**src/rtl/bf16_divide.sv**
```systemverilog
// bfloat16 divider: special operands resolve in one step, normal operands go through
// a 9-cycle restoring divide, one normalise cycle, then wait in DONE for the consumer.
module bf16_divide (
  input  logic        clk,
  input  logic        rst,
  input  logic        in_valid,
  output logic        in_ready,
  input  logic [15:0] A,
  input  logic [15:0] B,
  output logic        out_valid,
  input  logic        out_ready,
  output logic [15:0] q,
  output logic        overflow,
  output logic        underflow,
  output logic        invalid,
  output logic        inexact,
  output logic        div_by_zero,
  output logic        sNaN,
  output logic        qNaN,
  output logic        normal,
  output logic        inf,
  output logic        zero
);

  localparam int F_OVF  = 9;
  localparam int F_UNF  = 8;
  localparam int F_INV  = 7;
  localparam int F_INX  = 6;
  localparam int F_DBZ  = 5;
  localparam int F_QNAN = 3;
  localparam int F_NORM = 2;
  localparam int F_INF  = 1;
  localparam int F_ZERO = 0;

  typedef enum logic [1:0] {IDLE, DIVIDE, NORM, DONE} state_t;

  state_t      state_q, state_d;
  logic [7:0]  a_exp_q, b_exp_q;
  logic [7:0]  b_sig_q;
  logic        sign_q;
  logic [8:0]  rem_q;
  logic [8:0]  quo_q;
  logic [3:0]  cnt_q;
  logic [15:0] res_q;
  logic [9:0]  flags_q;

  logic accept;
  assign accept = in_valid & in_ready;

  // Operand classification straight from the inputs; subnormals count as zero.
  logic a_nan, a_snan, a_inf, a_zero, b_nan, b_snan, b_inf, b_zero, sign_in;
  assign a_nan   = (A[14:7] == 8'hFF) && (A[6:0] != 7'd0);
  assign b_nan   = (B[14:7] == 8'hFF) && (B[6:0] != 7'd0);
  assign a_snan  = a_nan && !A[6];
  assign b_snan  = b_nan && !B[6];
  assign a_inf   = (A[14:7] == 8'hFF) && (A[6:0] == 7'd0);
  assign b_inf   = (B[14:7] == 8'hFF) && (B[6:0] == 7'd0);
  assign a_zero  = (A[14:7] == 8'h00);
  assign b_zero  = (B[14:7] == 8'h00);
  assign sign_in = A[15] ^ B[15];

  logic        spec_hit;
  logic [15:0] spec_res;
  logic [9:0]  spec_flags;

  always_comb begin
    spec_hit   = 1'b1;
    spec_res   = 16'h0000;
    spec_flags = 10'd0;
    if (a_snan) begin
      spec_res = A | 16'h0040;
      spec_flags[F_QNAN] = 1'b1;
      spec_flags[F_INV]  = 1'b1;
    end else if (b_snan) begin
      spec_res = B | 16'h0040;
      spec_flags[F_QNAN] = 1'b1;
      spec_flags[F_INV]  = 1'b1;
    end else if (a_nan) begin
      spec_res = A;
      spec_flags[F_QNAN] = 1'b1;
    end else if (b_nan) begin
      spec_res = B;
      spec_flags[F_QNAN] = 1'b1;
    end else if ((a_inf && b_inf) || (a_zero && b_zero)) begin
      spec_res = 16'h7FC0;
      spec_flags[F_QNAN] = 1'b1;
      spec_flags[F_INV]  = 1'b1;
    end else if (a_inf) begin
      spec_res = {sign_in, 8'hFF, 7'd0};
      spec_flags[F_INF] = 1'b1;
    end else if (b_inf) begin
      spec_res = {sign_in, 15'd0};
      spec_flags[F_ZERO] = 1'b1;
    end else if (b_zero) begin
      spec_res = {sign_in, 8'hFF, 7'd0};
      spec_flags[F_INF] = 1'b1;
      spec_flags[F_DBZ] = 1'b1;
    end else if (a_zero) begin
      spec_res = {sign_in, 15'd0};
      spec_flags[F_ZERO] = 1'b1;
    end else begin
      spec_hit = 1'b0;
    end
  end

  // One restoring step; the subtracted remainder is below b_sig so the shift cannot overflow.
  logic       step_bit;
  logic [8:0] rem_sub, rem_step;
  assign step_bit = (rem_q >= {1'b0, b_sig_q});
  assign rem_sub  = step_bit ? (rem_q - {1'b0, b_sig_q}) : rem_q;
  assign rem_step = {rem_sub[7:0], 1'b0};

  logic signed [9:0] exp_bias, exp_e;
  logic [7:0]        norm_sig;
  logic              norm_lost;
  logic [15:0]       norm_res;
  logic [9:0]        norm_flags;

  always_comb begin
    exp_bias   = quo_q[8] ? 10'sd127 : 10'sd126;
    exp_e      = $signed({2'b00, a_exp_q}) - $signed({2'b00, b_exp_q}) + exp_bias;
    norm_sig   = quo_q[8] ? quo_q[8:1] : quo_q[7:0];
    norm_lost  = (quo_q[8] && quo_q[0]) || (rem_q != 9'd0);
    norm_res   = 16'h0000;
    norm_flags = 10'd0;
    if (exp_e >= 10'sd255) begin
      norm_res = {sign_q, 8'hFF, 7'd0};
      norm_flags[F_INF] = 1'b1;
      norm_flags[F_OVF] = 1'b1;
      norm_flags[F_INX] = 1'b1;
    end else if (exp_e <= 10'sd0) begin
      norm_res = {sign_q, 15'd0};
      norm_flags[F_ZERO] = 1'b1;
      norm_flags[F_UNF]  = 1'b1;
      norm_flags[F_INX]  = 1'b1;
    end else begin
      norm_res = {sign_q, exp_e[7:0], norm_sig[6:0]};
      norm_flags[F_NORM] = 1'b1;
      norm_flags[F_INX]  = norm_lost;
    end
  end

  always_ff @(posedge clk or posedge rst) begin
    if (rst) state_q <= IDLE;
    else     state_q <= state_d;
  end

  always_comb begin
    state_d = state_q;
    case (state_q)
      IDLE:    if (accept) state_d = spec_hit ? DONE : DIVIDE;
      DIVIDE:  if (cnt_q == 4'd8) state_d = NORM;
      NORM:    state_d = DONE;
      DONE:    if (out_ready) state_d = IDLE;
      default: state_d = IDLE;
    endcase
  end

  always_comb begin
    in_ready  = (state_q == IDLE) && !rst;
    out_valid = (state_q == DONE);
  end

  always_ff @(posedge clk or posedge rst) begin
    if (rst) begin
      a_exp_q <= 8'd0;
      b_exp_q <= 8'd0;
      b_sig_q <= 8'd0;
      sign_q  <= 1'b0;
      rem_q   <= 9'd0;
      quo_q   <= 9'd0;
      cnt_q   <= 4'd0;
      res_q   <= 16'h0000;
      flags_q <= 10'd0;
    end else begin
      case (state_q)
        IDLE: if (accept) begin
          a_exp_q <= A[14:7];
          b_exp_q <= B[14:7];
          b_sig_q <= {1'b1, B[6:0]};
          sign_q  <= sign_in;
          rem_q   <= {2'b01, A[6:0]};
          quo_q   <= 9'd0;
          cnt_q   <= 4'd0;
          if (spec_hit) begin
            res_q   <= spec_res;
            flags_q <= spec_flags;
          end
        end
        DIVIDE: begin
          rem_q <= rem_step;
          quo_q <= {quo_q[7:0], step_bit};
          cnt_q <= cnt_q + 4'd1;
        end
        NORM: begin
          res_q   <= norm_res;
          flags_q <= norm_flags;
        end
        default: ;
      endcase
    end
  end

  assign q = res_q;
  assign {overflow, underflow, invalid, inexact, div_by_zero,
          sNaN, qNaN, normal, inf, zero} = flags_q;

endmodule

```
**config.mk**
```make
export PLATFORM = ihp-sg13g2
export DESIGN_NAME = bf16_divide
export DESIGN_NICKNAME = d
export VERILOG_FILES = /design/src/rtl/bf16_divide.sv
export SDC_FILE = /design/constraint.sdc
export NUM_CORES = 1
export LEC_CHECK = 0
export BUFFER_PORTS_ARGS = -buffer_cell sg13g2_buf_2
export CORE_ASPECT_RATIO = 1.1
export CORE_UTILIZATION = 55
export DETAILED_ROUTE_END_ITERATION = 10
export PLACE_DENSITY = 0.86
export SLEW_MARGIN = 20
export SYNTH_ARGS = -nofsm -noshare
export SYNTH_HDL_FRONTEND = slang
export SYNTH_SLANG_ARGS = --single-unit
```
**constraint.sdc**
```tcl
create_clock -name clk -period 4.47 [get_ports clk]
set_clock_uncertainty 0.05 [all_clocks]
set_input_delay 0.894 -clock clk [delete_from_list [all_inputs] [get_ports clk]]
set_output_delay 0.894 -clock clk [all_outputs]
set_load 0.01 [all_outputs]
```
Yosys cells after proc, flatten, opt, wreduce, memory -nomap -nowiden
Cells that the tools add are included.
Widths: inputs -> output; s select.
Storage, ports and cells
  RAM bits: 0
  output and inout bits: 28
  memories: 0
  bits in latches: 0
  register bits: 75
  memory bits (read-only): 0
Cells by class
  equal/unequal tests: 10
  reductions and logical operators: 29
  add/sub/neg operators: 4
  magnitude comparators: 3
  shift-type cells: 0
  $mul: 0
  bitwise logic cells: 2
  mux-type cells: 73
  div/mod/pow operators: 0
Operators by type and width (number)
  $mux 16: 11
  $mux 1: 38
  $pmux 9 s2: 2
  $pmux 16 s2: 1
  $mux 15: 2
  $mux 10: 2
  $pmux 10 s2: 1
  $mux 2: 9
  $mux 9: 2
  $eq 8x8->1 const B: 2
  $logic_not 8->1: 2
  $logic_not 7->1: 2
  $reduce_bool 7->1: 2
  $add 9x8->10: 1
  $ge 10x9->1 const B: 1
  $le 10x1->1 const B: 1
  $logic_and 1x1->1: 10
  $ge 9x8->1: 1
  $reduce_bool 9->1: 1
  $sub 8x8->9: 1
  $mux 8: 1
  $pmux 2 s4: 1
  $pmux 4 s2: 1
  $sub 8x8->8: 1
  16 further kinds: 25

Longest topological paths before layout
Gate-level depths: netlist (run 1).
  depth after elaboration: 13
  mapped depth: 13
  mapped depth without buffers: 9

Least setup slack after synthesis (run 1)
OpenSTA, ideal clock, no wires.
  kind: input to register
  from: input port rst
  to: register flags_q[5]
  setup slack: 2.282 ns
  arrival: 2.009 ns
  stages: 9
  required time: 4.292 ns
  library setup time: 0.128 ns
  path buffers: 4
  cells stage by stage: nor3_1 > and2_1 > buf_1 > o21ai_1 > a21o_1 > buf_1 > buf_4 > buf_1 > o21ai_1
Between the ends
  cells in the longest elaborated chain, start to end: 5
Ends and longest elaborated chain
  from (decl): RTL line 5  | input logic rst,
  $logic_not 1->1 (no line)
  $logic_and 1x1->1: RTL line 160  | in_ready = (state_q == IDLE) && !rst;
  $and 1x1->1: RTL line 48  | assign accept = in_valid & in_ready;
  $ne 2x2->1 (no line)
  $reduce_and 3->1 (no line)
  to (signal assigned): RTL line 187  | flags_q <= spec_flags;
  to (signal assigned): RTL line 197  | flags_q <= norm_flags;
  to (decl): RTL line 45  | logic [9:0] flags_q;
Every way passes these cells.
A chain may end at the register's enable or synchronous reset.

Worst setup path in the final report (run 1)
  from: register b_exp_q[0]
  to: register res_q[1], in the netlist q[1]
Between the ends
  cells in the longest elaborated chain, start to end: 6
  elaborated cells on any way between the ends: 7
  those cells by class: add/sub (2); order compare (2); mux (3)
Ends and longest elaborated chain
  from (decl): RTL line 38  | logic [7:0] a_exp_q, b_exp_q;
  from (signal assigned): RTL line 179  | b_exp_q <= B[14:7];
  $sub 8x8->9 *: RTL line 121  | exp_e = $signed({2'b00, a_exp_q}) - $signed({2'b00, b_exp_q}) + exp_bias;
  $add 9x8->10 *: RTL line 121
  $le 10x1->1: RTL line 131  | end else if (exp_e <= 10'sd0) begin
  $mux 15: RTL line 131
  $mux 15 *: RTL line 126  | if (exp_e >= 10'sd255) begin
  $pmux 16 s2 *: RTL line 176  | case (state_q)
  to (signal assigned): RTL line 186  | res_q <= spec_res;
  to (signal assigned): RTL line 196  | res_q <= norm_res;
  to (decl): RTL line 44  | logic [15:0] res_q;
Mark *: on every way between the ends. The rest lies on a longest branch, timed or not.

==> results of run 1 <==
worst max-delay path: cells and delay by family (launching register included):
kind                   cells  cell delay [ns]
AOI/OAI and AO/OA          5             1.15
buffers and inverters      2             0.39
DFF                        1             0.19
and+or+nand+nor            4             0.60
per-stage QoR:
step           instances  hold WS, ns
6_report             664        0.234
5_1_grt              664        0.265
4_1_cts              664        0.237
3_5_place_dp         641        0.227
3_3_place_gp         641        0.224
2_1_floorplan        588        0.214
flip-flops by register name, indices dropped and copies added (netlist names):
register and count:
b_exp_q 8, a_exp_q 8, state_q 2, quo_q 9, rem_q 9, cnt_q 4, flags_q 9, q 16
sign_q 1, b_sig_q 8
cell usage after synthesis (12+ instances only):
master / number / area [um2]
a21oi_1: 26 / 236
a221oi_1: 14 / 203
a22oi_1: 40 / 434
buf_1: 23 / 167
dfrbpq_1: 74 / 3630
inv_1: 32 / 174
mux2_1: 17 / 308
nand2_1: 54 / 392
nand2b_1: 21 / 191
nand3_1: 15 / 136
nor2_1: 47 / 341
nor2b_1: 19 / 172
nor3_1: 23 / 209
nor4_1: 19 / 207
o21ai_1: 60 / 544
xnor2_1: 14 / 203
xor2_1: 12 / 174
power groups by stage:
| stage | clock, mW | sequential, mW | combinational (mW) |
|---|---|---|---|
| final | 0.454 | 1.49 | 1.48 |
| after global routing | 0.494 | 1.52 | 1.64 |
| after CTS | 0.465 | 1.49 | 1.46 |
| after detailed placement | 0 | 1.50 | 1.45 |
| after global placement | 0 | 1.49 | 1.40 |
| after floorplan | 0 | 1.43 | 1.25 |
path summary, 6_finish.rpt:
path	startpoint	endpoint
worst min register to register	sign_q	sign_q
worst max-delay path	b_exp_q[0]	q[1]
worst max register to register	b_exp_q[0]	q[1]
max in group asynchronous	rst	q[6]
worst min-delay path	sign_q	sign_q
min in group asynchronous	rst	a_exp_q[0]
per-layer routing:
metal,share of wire,track usage,up-vias
Metal2,0.52,0.253,2077
Metal1,-,-,2275
Metal5,0,0,-
Metal4,0.072,0.00550,0
Metal3,0.40,0.137,233
area by class of cell:
class	instances	area, um2	area share
inverters	35	196	0.0207
repair buffers	94	795	0.0838
tie cells	1	7.26	0.000766
flip-flops and latches	74	3630	0.382
clock inverters	6	32.7	0.00345
multi-input cells	437	4430	0.467
clock buffers	17	392	0.0413
cell families (layout without fill, tap and decap cells):
| family | count (synthesis) | count (layout) |
|---|---|---|
| XOR/XNOR | 26 | 26 |
| other | 1 | 1 |
| AO/OA/AOI/OAI | 149 | 149 |
| multiplexers | 17 | 17 |
| flip-flops | 74 | 74 |
| AND/OR/NAND/NOR | 245 | 245 |
| buffers and inverters | 76 | 152 |
==> impl_results.md, run 1 <==
- WP data required: about 4.6 ns
- Site row count: 34
- Cell area after synthesis: 8750 um2
- Fmax: between 0.3 and 0.4 GHz
- Clock transition at the registers of the reported paths: 0.03 ns
- Int Power: roughly 2.2 mW
- Critical-path top delay cell: a221oi_1
- Logic pwr share: 0.431
- Primary FF master, synth: dfrbpq_1
- Final worst path period share: 0.560
- Routed Antenna Nets: 0
- WL Metal4: approximately 1.3 mm
- Max_cap viols: 0
- Setup repair after global routing missed its margin: false
- Worst setup EP type: flip-flop
- Total CTS buffers: 17
- Critical path class: flip-flop to flip-flop
- Count of final max-slew check failures: 0
- Status: finished, violations left
- Mapped Cells: between 500 and 600
- Sequential share of the synthesized area: 0.414
- Compound-Gate Fraction of Synth Area: 0.175
- Vias/cell: slightly below 7
- Post-synth net total: roughly 620
- Leak: roughly 420 nW
- Final core utilization: 0.615
- Endpoints failing hold: 0
- Post-CTS Setup Inserts: 0
- Initial antenna violation count: 0
- Pwr Density: around 360 nW/um2
- Hpwl dp: between 10 and 15 mm
- Gr usage total: 0.0958
- CP most frequent cell: a221oi_1
- Metal2 wire length: about 9.4 mm
- Filler cells: 820
- Initial Utilization: 0.568
- Post-route setup TNS: 0 ns
- Layout cell share with drive strength beyond 1: 0.146
- Layout area overhead: 8.27%
- Clock root buffer: buf_4
- Placer Congestion: ~0.55
- Hold Buf Count CTS: 0
- VDD IR max: about 0.011 V
- Core Footprint: about 15000 um2
- Tap cell count: 0
- Post-route DRC: 0
- Commonest non-fill, non-tap cells in the layout: 74 x dfrbpq_1, 62 x buf_2, 60 x o21ai_1
- Total power: ~3.4 mW
- WL per Instance: 27.2 um
- IO Pins: 64
- Port Buffer Count: 62
- WHS Path Cells: 2
- DP Worst Slack: between 1.5 and 2 ns
- R2R cell count: 11
- Worst Hold Class: flip-flop to flip-flop
- Total congestion overflow: 0
- Routed WL: around 18 mm
- Sw Share: 0.356
- CP Max Fanout: 8
- Failing checks: fanout limit
- R2R Setup Slk: 1.97 ns
- Final setup violation count: 0
- Critical-path cell list: buf_1 > nand2b_2 > a221oi_1 > or4_2 > nand3_1 > a221oi_1 > o21ai_1 > a221oi_1 > buf_1 > nand2_2 > o21ai_1
- Die area: 26000 um2
- Psw: 1.22 mW
- Syn_area_per_cell: 14.9 um2
- CTS max path bufs: 2
- Synth cell types: 41
- Fraction of power consumed by sequential logic: 0.436
- CP max stage delay: about 0.37 ns
- Crit path DAT: between 2 and 3 ns
- First-pass detailed-route iteration total: 5
- Pin count of the biggest net entering global routing: 17
- Clock share of power: 0.133
- Final #Nets: 696
- Max-fanout violation count: 1
- Yosys warning count: 1
- Post_cts resized: 0
- Die Ht: 167 um
- Htree depth: 4
- # diodes: 0
- Xor/xnor share of the synthesized area: 0.0431
- Worst slew pin tran: between 0.4 and 0.5 ns
- Max-slew headroom: 0.838
- Largest family of logic cells by synthesized area: simple AND/OR/NAND/NOR gates
- Vias in the first global route: ~4.4k
- Leading cell type in the layout, fill and taps excluded: dfrbpq_1
- Simple-gate share of the synthesized area: 0.252
- Setup ws final: a little under 2 ns
- Minimum clock period: 2.50 ns
- Area post-placement: 9050 um2
- Startpoint Class: flip-flop
- Die width: approximately 160 um
- Global-route wire length before repair: between 20 and 30 mm
- CTS tree: built
- FF+latch count, synth: 74
- Design area: ~9500 um2
- Detailed Route Iter0 Violations: slightly above 400
- Clock latency on the worst-skew pair: 0.34 ns
- Mux cell area share after synthesis: 0.0352
- Metal3 wire len: about 7.3 mm
- CTS Sinks: 74
- DR vias: ~4.6k
(Power assumes the default switching activity.)
==> run 2, diff against run 1 <==
clock period = 2.6 ns   (was 4.47 ns; I/O delays follow)
==> run 2 against run 1 <==
The run still ends with fanout limit unresolved. Critical endpoint is now q[2]. Cell count rose by 0.60%. Non-clock buffer count rose by 4. Critical path type unchanged. First-iteration DRC count rose by 13%. Via count rose by 2.6%. Highest routed layer unchanged. Global-route usage rose by 0.18 points. Sequential power rose by 73%. Clock power rose by 72%. Clock-buffer cell count did not move. Combinational power rose by 75%. Sequential cell count did not move. Design area rose by 0.31%.
==> impl_results.md, run 2 (same netlist as run 1, synthesis figures left out) <==
- Clock transition at the registers of the reported paths: 0.03 ns (about the same)
- Total power: 5.95 mW (+73%)
- Clock latency on the worst-skew pair: 0.34 ns (about the same)
- Worst setup EP type: flip-flop
- WP data required: 2.74 ns (-1.88 ns)
- Layout area overhead: 8.60%
- Clock root buffer: buf_4
- Die area: 26000 um2 (unchanged)
- Final #Nets: 700 (+0.57%)
- Hpwl dp: 14.6 mm (+1.9%)
- Final setup violation count: 0 (unchanged)
- Vias/cell: 7.04 (+1.9%)
- Die width: 155 um (unchanged)
- Critical-path top delay cell: a221oi_1
- Vias in the first global route: 4526 (+3.4%)
- Max-fanout violation count: 1 (unchanged)
- CP Max Fanout: 8 (unchanged)
- CTS Sinks: 74 (unchanged)
- Setup ws final: 0.196 ns (-1.77 ns)
- Post-route setup TNS: 0 ns (unchanged)
- Core Footprint: 15400 um2 (unchanged)
- Post-CTS Setup Inserts: 0 (unchanged)
- Hold Buf Count CTS: 0 (unchanged)
- Area occupied by multi-input gates: 4430 um2 (unchanged)
- Placer Congestion: 0.553 (+0.40%)
- Post-Place Cells: 645 (+0.62%)
- Worst Hold Class: flip-flop to flip-flop
- First-pass detailed-route iteration total: 4 (-1)
- CP max stage delay: 0.36 ns (about the same)
- # diodes: 0 (unchanged)
- Critical-path cell list: nand2b_2 > a221oi_1 > or4_2 > nand3_1 > a221oi_1 > o21ai_1 > a221oi_1 > nand2_2 > o21ai_1
- Critical path class: flip-flop to flip-flop
- VDD IR max: 0.0108 V (-1.3%)
- Pwr Density: 625 nW/um2 (+73%)
- Max-slew headroom: 0.840 (+0.00165)
- Detailed Route Iter0 Violations: 456 (+13%)
- CTS tree: built
- Failing checks: fanout limit
- Tap cell count: 0 (unchanged)
- CP most frequent cell: a221oi_1
- Status: finished, violations left
- Site row count: 34 (unchanged)
- WL per Instance: 27.3 um (+0.46%)
- Global-route wire length before repair: 29.1 mm (+1.5%)
- Final worst path period share: 0.925 (+0.365)
- Worst slew pin tran: 0.402 ns (-0.00414 ns)
- Layout cell share with drive strength beyond 1: 0.145 (-0.000875)
- CTS max path bufs: 2 (unchanged)
- Filler cells: 818 (-0.24%)
- Setup repair after global routing missed its margin: false
- Endpoints failing hold: 0 (unchanged)
- Max_cap viols: 0 (unchanged)
- Die Ht: 167 um (unchanged)
- Leading cell type in the layout, fill and taps excluded: dfrbpq_1
- Crit path DAT: 2.55 ns (-0.10 ns)
- Gr usage total: 0.0975 (+0.00179)
- Total congestion overflow: 0 (unchanged)
- Post_cts resized: 0 (unchanged)
- FF+latch area: 3630 um2 (unchanged)
- Port Buffer Count: 62 (unchanged)
- Initial Utilization: 0.568 (unchanged)
- Final core utilization: 0.616 (+0.00188)
- IO Pins: 64 (unchanged)
- Finished Layout Cells: 668 (+0.60%)
- Htree depth: 4 (unchanged)
- Routed WL: 18.2 mm (+1.1%)
- Max reg flops: 16 (unchanged)
- Routed Antenna Nets: 0 (unchanged)
- Count of final max-slew check failures: 0 (unchanged)
- Pin count of the biggest net entering global routing: 17 (unchanged)
- Commonest non-fill, non-tap cells in the layout: 74 x dfrbpq_1, 62 x buf_2, 60 x o21ai_1
- Leak: 419 nW (-0.55%)
- Minimum clock period: 2.40 ns (-0.0987 ns)
- Fmax: 0.416 GHz (+4.1%)
- DR vias: 4702 (+2.6%)
- DP Worst Slack: 0.268 ns (-1.72 ns)
- Post-route DRC: 0 (unchanged)
- Startpoint Class: flip-flop
- Initial antenna violation count: 0 (unchanged)
- Total CTS buffers: 17 (unchanged)
-- run 2: final timing paths --
| kind | start | to | slack, ns | cells past startpoint |
|---|---|---|---|---|
| setup / recovery | a_exp_q[0] | q[2] | 0.20 | 9 |
| hold / removal | flags_q[7] | flags_q[7] | 0.24 | 2 |
| setup reg to reg | a_exp_q[0] | q[2] | 0.20 | 9 |
| hold reg to reg | flags_q[7] | flags_q[7] | 0.24 | 2 |
| max in group asynchronous | rst | b_sig_q[5] | 1.37 | 5 |
| min in group asynchronous | rst | b_exp_q[0] | 0.46 | 2 |
-- run 2: final cells by class --
cell class | instances | area share
clock buffer | 17 | 0.0412
clock inverter | 6 | 0.00344
inverter | 35 | 0.0206
multi-input combinational | 437 | 0.466
sequential | 74 | 0.381
tie | 1 | 0.000763
timing repair buffer | 98 | 0.0866
-- run 2: where the power goes --
| group | internal (mW) | switching, mW |
|---|---|---|
| logic | 1.08 | 1.51 |
| registers | 2.25 | 0.334 |
| clock network | 0.470 | 0.309 |
-- run 2: routing by layer --
layer / up-vias / GRT usage / wire (um)
Metal3: 250 / 0.138 / 7390
Metal5: - / 0 / 0
Metal1: 2285 / - / -
Metal2: 2167 / 0.262 / 9450
Metal4: 0 / 0.00327 / 1410
-- run 2: worst max-delay path, delay by kind of cell (launching register included) --
family | cells | cell delay, ns
flip-flops | 1 | 0.25
AND/OR/NAND/NOR | 4 | 0.72
AO/OA/AOI/OAI | 5 | 1.25
-- run 2: metrics by stage --
stage | instance area, um2 | hold slack [ns]
final | 9510 | 0.240
after global routing | 9510 | 0.249
after CTS | 9510 | 0.240
after detailed placement | 9080 | 0.231
after global placement | 9080 | 0.226
after floorplan | 8750 | 0.214
==> run 3, diff against run 2 <==
CORE_UTILIZATION = 49   (was 55)
CTS_BUF_LIST = sg13g2_buf_8   (was default)
PLACE_DENSITY = 0.79   (was 0.86)
==> run 3 against run 2 <==
The run still ends with fanout limit unresolved. Design area about the same. First-iteration DRC count decreased by 18%. Sequential power about the same. Register-to-register slack improved by 0.19 ns. Maximum frequency increased by 8.5%. Cell count decreased by 0.15%. Sequential cell count unchanged. Clock power increased by 2.9%. Via count decreased by 0.55%. Global-route usage decreased by 0.89 points. Utilization decreased by 6.5 points. Largest power group unchanged.
==> impl_results.md, run 3 (same netlist as run 1, synthesis figures left out) <==
- IO Pins: 64 (unchanged)
- Vias/cell: 7.01 (-0.40%)
- Worst slew pin tran: 0.383 ns (-0.0189 ns)
- Post_cts resized: 0 (unchanged)
- Commonest non-fill, non-tap cells in the layout: 74 x dfrbpq_1, 64 x buf_2, 60 x o21ai_1
- # diodes: 0 (unchanged)
- WHS: 0.238 ns (-0.00267 ns)
- Startpoint Class: flip-flop
- First-pass detailed-route iteration total: 5 (+1)
- Setup repair after global routing missed its margin: false
- Max_cap viols: 0 (unchanged)
- Post-Place Cells: 644 (-0.16%)
- Global-route wire length before repair: 28.9 mm (-0.62%)
- Initial antenna violation count: 0 (unchanged)
- Minimum clock period: 2.22 ns (-0.188 ns)
- CTS max path bufs: 2 (unchanged)
- CP Max Fanout: 8 (unchanged)
- Max-fanout violation count: 1 (unchanged)
- WP data required: 2.64 ns (-0.10 ns)
- Crit path DAT: 2.26 ns (-0.29 ns)
- Routed Antenna Nets: 0 (unchanged)
- Total CTS buffers: 17 (unchanged)
- Gr usage total: 0.0887 (-0.00887)
- Routed WL: 18.4 mm (+0.90%)
- WL per Instance: 27.6 um (+1.1%)
- Htree depth: 4 (unchanged)
- Port Buffer Count: 62 (unchanged)
- CTS tree: built
- Post-CTS Setup Inserts: 0 (unchanged)
- Hpwl dp: 14.7 mm (+0.57%)
- DR vias: 4676 (-0.55%)
- Final worst path period share: 0.852 (-0.0724)
- Count of final max-slew check failures: 0 (unchanged)
- Total power: 5.98 mW (+0.57%)
- Detailed Route Iter0 Violations: 373 (-18%)
- Endpoints failing hold: 0 (unchanged)
- Status: finished, violations left
- Initial Utilization: 0.508 (-0.0600)
- Die width: 162 um (+4.6%)
- Clock root buffer: buf_8
- Final #Nets: 699 (-0.14%)
- Finished Layout Cells: 667 (-0.15%)
- VDD IR max: 0.0118 V (+10%)
- Post-route setup TNS: 0 ns (unchanged)
- Die area: 28500 um2 (+9.5%)
- Leading cell type in the layout, fill and taps excluded: dfrbpq_1
- Final setup violation count: 0 (unchanged)
- Clock transition at the registers of the reported paths: 0.03 ns (about the same)
- DP Worst Slack: 0.431 ns (+0.163 ns)
- Max reg flops: 16 (unchanged)
- Setup ws final: 0.384 ns (+0.188 ns)
- Hold Buf Count CTS: 0 (unchanged)
- Pwr Density: 629 nW/um2 (+0.51%)
- Layout area overhead: 8.66% (about the same)
- Leak: 530 nW (+26%)
- Layout cell share with drive strength beyond 1: 0.148 (+0.00322)
- Final core utilization: 0.552 (-0.0648)
- Die Ht: 175 um (+4.7%)
- Failing checks: fanout limit
- Critical path class: flip-flop to flip-flop
- Clock latency on the worst-skew pair: 0.23 ns (-0.11 ns)
- Site row count: 36 (+5.9%)
- Worst Hold Class: flip-flop to flip-flop
- Filler cells: 963 (+18%)
- Tap cell count: 0 (unchanged)
- Area post-placement: 9080 um2 (about the same)
- Vias in the first global route: 4427 (-2.2%)
- Post-route DRC: 0 (unchanged)
- Pin count of the biggest net entering global routing: 17 (unchanged)
- Core Footprint: 17200 um2 (+12%)
- Placer Congestion: 0.516 (-6.8%)
- Worst setup EP type: flip-flop
- Max-slew headroom: 0.847 (+0.00752)
- Total congestion overflow: 0 (unchanged)
- CTS Sinks: 74 (unchanged)
- Design area: 9510 um2 (about the same)
- Fmax: 0.451 GHz (+8.5%)
-- run 3: cell types whose count changed in the layout (fill, tap and decap cells not counted) --
cell and delta:
buf_4 -1, buf_8 +1, buf_1 -3, buf_2 +2
-- run 3: metal layers --
metal   global-route usage  wire (um)  share of wire  up-vias
Metal1                   -          -              -     2281
Metal2               0.235       9570           0.52     2157
Metal5                   0         12        0.00065        -
Metal3               0.128       7600           0.41      235
Metal4             0.00345       1220          0.066        3
-- run 3: final timing paths --
kind	start	to	slack (ns)	depth (start not counted)
min in group asynchronous	rst	b_sig_q[7]	0.59	2
setup reg to reg	b_exp_q[0]	q[2]	0.38	10
setup / recovery	b_exp_q[0]	q[2]	0.38	10
hold reg to reg	flags_q[1]	flags_q[1]	0.24	2
hold / removal	flags_q[1]	flags_q[1]	0.24	2
max in group asynchronous	rst	sign_q	1.27	5
-- run 3: critical path, stage by stage, from the launching register on --
cell	delay (ns)
dfrbpq_1	0.20
buf_1	0.14
nor2b_2	0.13
a221oi_1	0.30
o21ai_1	0.18
and4_1	0.11
a221oi_1	0.20
o21ai_1	0.11
a221oi_1	0.25
nand2_2	0.24
o21ai_1	0.16
-- run 3: cell type report --
class	instances	area [um2]	share of cell area
multi-input cells	437	4430	0.466
flip-flops and latches	74	3630	0.381
repair buffers	97	820	0.0862
clock buffers	17	401	0.0422
inverters	35	196	0.0206
clock inverters	6	32.7	0.00343
tie cells	1	7.26	0.000763
-- run 3: power breakdown --
group | switching [mW] | internal (mW)
sequential | 0.325 | 2.25
clock | 0.321 | 0.482
combinational | 1.52 | 1.08
total | 2.17 | 3.81
